<file path="src/rtl/led595_pkg.sv">
// Shared types and constants for the 74HC595 LED serializer.
package led595_pkg;

    typedef enum logic [2:0] {IDLE, SH_LO, SH_HI, LT_HI, LT_LO} state_t;

    localparam int DEF_WIDTH    = 16;
    localparam int DEF_DIV      = 4;
    localparam int DEF_PWM_BITS = 4;

    // clk cycles from load acceptance to the end of the latch pulse
    function automatic int frame_cycles(input int width, input int div);
        return (2 * width + 2) * div;
    endfunction

endpackage

</file>
<file path="src/rtl/led595_serializer_if.sv">
// Pattern request / 595 pin bundle for led595_serializer.
// The bright signal exists only when LED595_PWM_EN is defined.
interface led595_serializer_if #(
    parameter int WIDTH = 16
`ifdef LED595_PWM_EN
  , parameter int PWM_BITS = 4
`endif
);
    logic [WIDTH-1:0]    pattern_in;
    logic                load;
`ifdef LED595_PWM_EN
    logic [PWM_BITS-1:0] bright;
`endif
    logic                busy;
    logic                done;
    logic                ser;
    logic                srclk;
    logic                rclk;
    logic                oe_n;

`ifdef LED595_PWM_EN
    modport master (output pattern_in, load, bright,
                    input  busy, done, ser, srclk, rclk, oe_n);
    modport slave  (input  pattern_in, load, bright,
                    output busy, done, ser, srclk, rclk, oe_n);
`else
    modport master (output pattern_in, load,
                    input  busy, done, ser, srclk, rclk, oe_n);
    modport slave  (input  pattern_in, load,
                    output busy, done, ser, srclk, rclk, oe_n);
`endif
endinterface

</file>
<file path="src/rtl/led595_phase_timer.sv">
// DIV-cycle phase counter; last marks the final cycle of each phase.
module led595_phase_timer #(
    parameter int DIV = 4
) (
    input  logic clk,
    input  logic rst_n,
    input  logic clear,
    output logic last
);
    localparam int CW = (DIV > 1) ? $clog2(DIV) : 1;

    logic [CW-1:0] cnt;

    assign last = (cnt == CW'(DIV - 1));

    always_ff @(posedge clk or negedge rst_n) begin
        if (!rst_n)             cnt <= '0;
        else if (clear || last) cnt <= '0;
        else                    cnt <= cnt + CW'(1);
    end
endmodule

</file>
<file path="src/rtl/led595_serializer.sv">
// Shifts a WIDTH-bit LED pattern into two chained 74HC595s, MSB first.
// Optional brightness PWM on oe_n is enabled by defining LED595_PWM_EN.
module led595_serializer
    import led595_pkg::*;
#(
    parameter int WIDTH = DEF_WIDTH,
    parameter int DIV   = DEF_DIV
`ifdef LED595_PWM_EN
  , parameter int PWM_BITS = DEF_PWM_BITS
`endif
) (
    input logic               clk,
    input logic               rst_n,
    led595_serializer_if.slave bus
);
    localparam int BW = $clog2(WIDTH + 1);

    state_t           state, state_nx;
    logic [WIDTH-1:0] shreg, shreg_nx;
    logic [WIDTH-1:0] pend_data, pend_data_nx;
    logic [BW-1:0]    bitcnt, bitcnt_nx;
    logic             pend, pend_nx;
    logic             shown, shown_nx;
    logic             done_nx;
    logic             last;

    // Phase counter free-runs across back-to-back frames; held at 0 in IDLE.
    led595_phase_timer #(.DIV(DIV)) u_timer (
        .clk   (clk),
        .rst_n (rst_n),
        .clear (state == IDLE),
        .last  (last)
    );

    always_comb begin
        state_nx     = state;
        shreg_nx     = shreg;
        bitcnt_nx    = bitcnt;
        pend_nx      = pend;
        pend_data_nx = pend_data;
        shown_nx     = shown;
        done_nx      = 1'b0;

        if (state != IDLE && bus.load) begin
            pend_nx      = 1'b1;
            pend_data_nx = bus.pattern_in;
        end

        case (state)
            IDLE: if (bus.load) begin
                shreg_nx  = bus.pattern_in;
                bitcnt_nx = '0;
                state_nx  = SH_LO;
            end
            SH_LO: if (last) state_nx = SH_HI;
            SH_HI: if (last) begin
                shreg_nx = shreg << 1;
                if (bitcnt == BW'(WIDTH - 1)) begin
                    bitcnt_nx = '0;
                    state_nx  = LT_HI;
                end else begin
                    bitcnt_nx = bitcnt + BW'(1);
                    state_nx  = SH_LO;
                end
            end
            LT_HI: if (last) state_nx = LT_LO;
            LT_LO: if (last) begin
                done_nx  = 1'b1;
                shown_nx = 1'b1;
                // a load in this very cycle is already folded into pend_nx
                if (pend_nx) begin
                    shreg_nx = pend_data_nx;
                    pend_nx  = 1'b0;
                    state_nx = SH_LO;
                end else begin
                    state_nx = IDLE;
                end
            end
            default: state_nx = IDLE;
        endcase
    end

    always_ff @(posedge clk or negedge rst_n) begin
        if (!rst_n) begin
            state     <= IDLE;
            shreg     <= '0;
            pend_data <= '0;
            bitcnt    <= '0;
            pend      <= 1'b0;
            shown     <= 1'b0;
        end else begin
            state     <= state_nx;
            shreg     <= shreg_nx;
            pend_data <= pend_data_nx;
            bitcnt    <= bitcnt_nx;
            pend      <= pend_nx;
            shown     <= shown_nx;
        end
    end

    // Pins are registered from next-state so they line up with the state register.
    always_ff @(posedge clk or negedge rst_n) begin
        if (!rst_n) begin
            bus.busy  <= 1'b0;
            bus.done  <= 1'b0;
            bus.ser   <= 1'b0;
            bus.srclk <= 1'b0;
            bus.rclk  <= 1'b0;
        end else begin
            bus.busy  <= (state_nx != IDLE);
            bus.done  <= done_nx;
            bus.ser   <= shreg_nx[WIDTH-1];
            bus.srclk <= (state_nx == SH_HI);
            bus.rclk  <= (state_nx == LT_HI);
        end
    end

`ifdef LED595_PWM_EN
    logic [PWM_BITS-1:0] pwm_cnt;

    always_ff @(posedge clk or negedge rst_n) begin
        if (!rst_n) begin
            pwm_cnt  <= '0;
            bus.oe_n <= 1'b1;
        end else begin
            pwm_cnt  <= pwm_cnt + PWM_BITS'(1);
            bus.oe_n <= !(shown && (pwm_cnt < bus.bright));
        end
    end
`else
    always_ff @(posedge clk or negedge rst_n) begin
        if (!rst_n) bus.oe_n <= 1'b1;
        else        bus.oe_n <= !shown_nx;
    end
`endif
endmodule

</file>
<file path="src/flat_wrapper.sv">
// flat-port wrapper written by rule: the top's interface ports become plain ports
module led595_serializer_flat import led595_pkg::*;
#(
    parameter int WIDTH = DEF_WIDTH,
    parameter int DIV   = DEF_DIV

)
  (clk, rst_n, bus_pattern_in, bus_load, bus_busy, bus_done, bus_ser, bus_srclk, bus_rclk, bus_oe_n);
  led595_serializer_if #(.WIDTH(WIDTH)) bus_i ();
  input logic clk;
  input logic rst_n;
  input wire logic [$bits(bus_i.pattern_in)-1:0] bus_pattern_in;
  input wire logic [$bits(bus_i.load)-1:0] bus_load;
  output wire logic [$bits(bus_i.busy)-1:0] bus_busy;
  output wire logic [$bits(bus_i.done)-1:0] bus_done;
  output wire logic [$bits(bus_i.ser)-1:0] bus_ser;
  output wire logic [$bits(bus_i.srclk)-1:0] bus_srclk;
  output wire logic [$bits(bus_i.rclk)-1:0] bus_rclk;
  output wire logic [$bits(bus_i.oe_n)-1:0] bus_oe_n;
  assign bus_i.pattern_in = bus_pattern_in;
  assign bus_i.load = bus_load;
  assign bus_busy = bus_i.busy;
  assign bus_done = bus_i.done;
  assign bus_ser = bus_i.ser;
  assign bus_srclk = bus_i.srclk;
  assign bus_rclk = bus_i.rclk;
  assign bus_oe_n = bus_i.oe_n;
  led595_serializer #(.WIDTH(WIDTH), .DIV(DIV)) u_core (.clk(clk), .rst_n(rst_n), .bus(bus_i));
endmodule
</file>
<file path="config.mk">
export PLATFORM = asap7
export DESIGN_NAME = led595_serializer_flat
export DESIGN_NICKNAME = d
export VERILOG_FILES = /design/src/rtl/led595_pkg.sv /design/src/rtl/led595_serializer_if.sv /design/src/rtl/led595_phase_timer.sv /design/src/rtl/led595_serializer.sv /design/src/flat_wrapper.sv
export SDC_FILE = /design/constraint.sdc
export NUM_CORES = 1
export LEC_CHECK = 0
export BUFFER_PORTS_ARGS = -buffer_cell BUFx2_ASAP7_75t_R
export CORE_MARGIN = 1
export CORE_UTILIZATION = 50
export CORNER = WC
export DETAILED_ROUTE_END_ITERATION = 12
export HOLD_SLACK_MARGIN = 12.0
export PLACE_DENSITY = 0.77
export SLEW_MARGIN = 20
export SYNTH_ARGS = -nofsm -noshare
export SYNTH_HDL_FRONTEND = slang
export SYNTH_HIERARCHICAL = 1
export SYNTH_MINIMUM_KEEP_SIZE = 0
export SYNTH_SLANG_ARGS = --single-unit
export TNS_END_PERCENT = 50
</file>
<file path="constraint.sdc">
# times in ps, capacitances in fF
create_clock -name clk -period 450 [get_ports clk]
set_input_delay 90 -clock clk [delete_from_list [all_inputs] [get_ports clk]]
set_output_delay 90 -clock clk [all_outputs]
set_load 1 [all_outputs]
</file>
==> results of run 1 <==
-- per-layer routing --
layer  up-vias  track usage, %  share of wire [%]
M1        1137               -                  -
M2        1777            18.5                 34
M3         262            16.7                 51
M4          22            1.83                 12
M5           0            1.70                2.3
M6           0               0                  0
M7           -               0                  0
-- report_power, final --
part / internal, mW / switching [mW]
Clock: 0.0171 / 0.0321
Combinational: 0.132 / 0.136
Sequential: 0.159 / 0.0285
Total: 0.308 / 0.197
-- stage by stage --
stage               std cells  hold slack, ps  setup slack (ps)  utilization, %  power, mW
floorplan                 345            47.2              51.3               -      0.431
global placement          422            87.5              24.5            56.8      0.453
detailed placement        422            88.7              14.7            56.8      0.456
CTS                       429            13.9              6.72            57.6      0.504
global route              429            13.1              3.54            57.6      0.522
finish                    429            12.1              16.0            57.6      0.506
-- worst max-delay path, cell delays in order (launching register included) --
cell and delay [ps]:
DFFASRHQNx1 118, NOR2x1 59, OA21x2 73, AOI22x1 31, BUFx3 65, OA31x2 62
-- how the worst max path moves through the flow --
stage                             endpoint  slack (ps)                  start  cells after the start
after global placement     u_core/shreg[3]          25        u_core/state[2]                      5
after global routing       u_core/shreg[9]           4  u_core/u_timer/cnt[0]                      5
after CTS                  u_core/shreg[9]           7        u_core/state[2]                      5
final                      u_core/shreg[9]          16  u_core/u_timer/cnt[0]                      5
after detailed placement   u_core/shreg[1]          15        u_core/state[2]                      5
after floorplan           u_core/shreg[10]          51        u_core/state[1]                      6
-- area by class of cell --
class	instances	area (µm²)	area share, %
flip-flops and latches	49	18.6	37.8
well taps	68	1.98	4.04
multi-input cells	186	21.4	43.6
repair buffers	37	2.92	5.94
clock inverters	1	0.0729	0.148
clock buffers	6	0.569	1.16
tie cells	49	2.14	4.36
inverters	33	1.46	2.97
-- registers in the layout, summed over array words and instances (netlist names) --
register	cells
u_core/bitcnt	5
u_core/state	3
u_core/pend	1
u_core/bus.srclk	1
u_core/bus.done	1
u_core/bus.oe_n	1
u_core/pend_data	16
u_core/shreg	16
u_core/u_timer/cnt	2
u_core/bus.busy	1
u_core/shown	1
u_core/bus.rclk	1
-- logic make-up after synthesis --
kind of cell    synth area share [%]
compound gates                  31.3
simple gates                    17.2
buf+inv                         8.41
flops                           42.5
other cells                    0.200
xor+xnor                       0.400
-- repair_timing --
action | in CTS | in global routing
gates resized for setup | 0 | 1
setup endpoints to repair | 0 | 15
setup buffers | 0 | 0
-- synth_stat cells --
master,count,area (µm²)
AOI21x1,3,0.350
AND3x1,6,0.525
OAI21x1,1,0.117
DFFASRHQNx1,49,18.6
OA211x2,3,0.350
INVx1,33,1.44
AND4x1,1,0.102
OA21x2,23,2.35
AND2x4,2,0.292
AO32x1,28,3.27
NAND2x1,36,3.15
OR4x1,3,0.306
BUFx3,3,0.262
AOI22x1,1,0.146
AO221x1,16,2.33
XOR2x1,1,0.175
BUFx6f,2,0.292
TIEHIx1,2,0.0875
OAI22x1,3,0.437
NOR2x1,4,0.350
OA31x2,17,3.72
AO21x1,5,0.437
OR2x2,17,1.49
OR3x1,5,0.437
BUFx2,23,1.68
AND2x2,10,0.875
AOI211x1,1,0.175
==> impl_metrics.json, run 1 <==
{
  "status": "completed",
  "fmax_mhz": 2300,
  "layout_common_cells": "DFFASRHQNx1 (49), TIEHIx1 (49), BUFx2 (37)",
  "period_share_pct": 96.4,
  "cp_data_arrival_time_ps": 493,
  "netlist_area_um2": 43.7,
  "ir_drop_mv": 2.63,
  "die_x_um": 11.3,
  "drt_first_pass_iters": 4,
  "place_congestion": 0.549,
  "endpoint_kind": "register",
  "yosysWarnings": 34,
  "clockBufferDepth": 2,
  "synthCells": 298,
  "dp_hpwl_um": 558,
  "io_pins": 25,
  "placementRows": 34,
  "powerDensity_nw_per_um2": 10300,
  "io_buffers": 24,
  "wl_m3_um": 413,
  "drive_above_1_share_pct": 32.7,
  "htree_levels": 2,
  "viasPerCell": 7.45,
  "avgRoutedWirePerCell_um": 1.90,
  "cts_tree": "done",
  "tns_ps": 0,
  "reg2reg_depth": 5,
  "period_needed_ps": 434,
  "root_buffer": "BUFx2",
  "start_kind": "register",
  "fill_cells": 421,
  "synth.distinct_cells": 27,
  "ff2ff_setup_slack_ps": 16,
  "grt_pass1_vias": 2879,
  "drt-m2-wl_um": 280,
  "r2r-end": "u_core/shreg[9]",
  "first_iter_violations": 121,
  "gr-total-overflow": 0,
  "fin_skew_ps": 8.83,
  "setup-violations-final": 0,
  "coreArea_um2": 85.3,
  "cts_buffers": 5,
  "path_max_fanout": 18,
  "die_height_um": 11.3,
  "p_leak_nw": 398,
  "final_area_um2": 49.1,
  "maxSlewHeadroom_pct": 51.8,
  "rsz0062_at_grt": "false",
  "ys_seq_elements": 49,
  "clk_latency_ps": 86,
  "syn_area_per_cell_um2": 0.147,
  "r2r-start": "u_core/u_timer/cnt[0]",
  "area_delta_synth_final_pct": 12.3,
  "grt_pass1_wl_um": 1330,
  "maxCapViolCount": 0,
  "path_class": "register to register",
  "drcViolationCount": 0,
  "cts_sinks": 49,
  "initial_core_util_pct": 51.3,
  "grt_max_degree": 29,
  "min_path_type": "primary input to asynchronous set/reset pin",
  "critPathRequiredTime_ps": 508,
  "die_area_um2": 129,
  "num_vias": 3198,
  "clk_pin_slew_ps": 72,
  "worst_pin_slew_ps": 154,
  "fin_nets": 380,
  "place_area_um2": 48.4,
  "cts_hold_buffers": 0,
  "hold_viol_final": 0,
  "drt-total-wl_um": 813,
  "antenna_left": 0,
  "grt_usage_pct": 7.96,
  "n_antenna_cell": 0,
  "m4_length_um": 100,
  "yosysSeqAreaShare_pct": 42.5,
  "slew_violations": 0
}
Note: power is estimated with default switching activity, not from simulation.
==> run 2: changes to the inputs <==
Settings changed: PLACE_DENSITY 0.77 to unset, PLACE_DENSITY_LB_ADDON set to 0.08, RECOVER_POWER set to 100.
==> run 2 against run 1 <==
Against the previous run: flip-flop and latch count did not move; first-iteration DRC count rose by 0.83%; clock-buffer cell count rose by 1.
==> impl_metrics.json, run 2 (synthesized netlist as in run 1, its figures left out) <==
{
  "die_x_um": 11.3,
  "busiest_layer": "M2",
  "powerDensity_nw_per_um2": 10300,
  "drive_above_1_share_pct": 33.0,
  "place_inst": 425,
  "power_mw": 0.504,
  "worst_pin_slew_ps": 175,
  "grt_use_m2_pct": 18.2,
  "grt_use_m4_pct": 2.02,
  "path_class": "register to register",
  "hold_viol_final": 0,
  "critPathRequiredTime_ps": 507,
  "maxCapViolCount": 0,
  "drcViolationCount": 0,
  "clk_pin_slew_ps": 65,
  "rsz0062_at_grt": "false",
  "whs_ps": 17.4,
  "start_kind": "register",
  "fmax_mhz": 2300,
  "grt_max_degree": 26,
  "cts_hold_buffers": 0,
  "coreArea_um2": 85.3,
  "cts_tree": "done",
  "reg2reg_depth": 5,
  "clk_latency_ps": 83,
  "use_m3_pct": 17.0,
  "die_height_um": 11.3,
  "drt-total-wl_um": 814,
  "viasPerCell": 7.13,
  "antenna_left": 0,
  "root_buffer": "BUFx2",
  "status": "completed",
  "grt_pass1_wl_um": 1320,
  "grt_usage_pct": 8.01,
  "tns_ps": 0,
  "initial_core_util_pct": 51.3,
  "place_congestion": 0.545,
  "io_pins": 25,
  "first_iter_violations": 122,
  "num_vias": 3079,
  "cts_sinks": 49,
  "grt_pass1_vias": 2806,
  "post-cts-setup-buffers": 0,
  "cp_data_arrival_time_ps": 492,
  "period_needed_ps": 435,
  "endpoint_kind": "register",
  "fin_skew_ps": 8.26,
  "gr-total-overflow": 0,
  "cts_resized": 0,
  "area_delta_synth_final_pct": 12.5,
  "top_regs": "u_core/pend_data (16), u_core/shreg (16), u_core/bitcnt (5)",
  "dp_hpwl_um": 574,
  "drt_first_pass_iters": 4,
  "path_max_fanout": 18,
  "period_share_pct": 96.8,
  "setup-violations-final": 0,
  "io_buffers": 24,
  "clockBufferDepth": 2,
  "htree_levels": 2,
  "maxSlewHeadroom_pct": 45.3,
  "layout_common_cells": "DFFASRHQNx1 (49), TIEHIx1 (49), BUFx2 (43)",
  "min_path_type": "primary input to asynchronous set/reset pin",
  "final_cells": 432,
  "die_area_um2": 129,
  "cts_buffers": 5,
  "ir_drop_mv": 2.80,
  "fin_nets": 383,
  "placementRows": 34,
  "slew_violations": 0,
  "avgRoutedWirePerCell_um": 1.88,
  "n_antenna_cell": 0,
  "p_leak_nw": 397
}
[run 2: cell count changes in the layout (fill, tap and decap cells not counted)]
| cell | delta |
|---|---|
| BUFx10 | -1 |
| BUFx2 | +6 |
| BUFx8 | +1 |
| INVx3 | -1 |
| BUFx6f | -1 |
| AO21x2 | -1 |
| AO21x1 | +1 |
| BUFx5 | -1 |
[run 2: layout make-up]
class,count,area (µm²)
Clock buffer,7,0.612
Fill cell,463,36.1
Inverter,33,1.46
Multi-Input combinational cell,186,21.4
Sequential cell,49,18.6
Tap cell,68,1.98
Tie cell,49,2.14
Timing Repair Buffer,40,3.02
[run 2: path summary, 6_finish.rpt]
kind | startpoint | endpoint | slack [ps]
max in group asynchronous | rst_n | u_core/pend_data[12] | 253
min reg2reg | u_core/bitcnt[3] | u_core/bitcnt[3] | 86
min | rst_n | u_core/pend_data[14] | 17
max reg2reg | u_core/state[2] | u_core/shreg[9] | 15
max | u_core/state[2] | u_core/shreg[9] | 15
min in group clk | bus_pattern_in[7] | u_core/pend_data[7] | 31
[run 2: report_power, final]
part	total (mW)	leakage, nW	switching (mW)	internal [mW]
sequential	0.188	124	0.0288	0.159
clock	0.0464	8.96	0.0299	0.0165
combinational	0.270	264	0.136	0.133
total	0.504	397	0.195	0.309
[run 2: critical path, cell delays in order, from the launching register on]
cell         delay (ps)
DFFASRHQNx1         140
NOR2x1               36
OA21x2               70
AOI22x1              31
BUFx3                65
OA31x2               62
[run 2: routing by layer]
| metal | vias to the layer above | wire (µm) |
|---|---|---|
| M2 | 1750 | 314 |
| M6 | 0 | 0 |
| M3 | 167 | 417 |
| M4 | 19 | 67 |
| M5 | 0 | 16 |
| M7 | - | 0 |
| M1 | 1143 | - |
[run 2: stage by stage]
stage	worst slack, ps	cell area, µm²	utilization, %
after floorplan	51.3	45.8	-
after global placement	28.8	48.7	57.1
after detailed placement	26.2	48.7	57.1
after CTS	16.7	49.3	57.8
after global routing	1.77	49.2	57.7
final	14.6	49.2	57.7
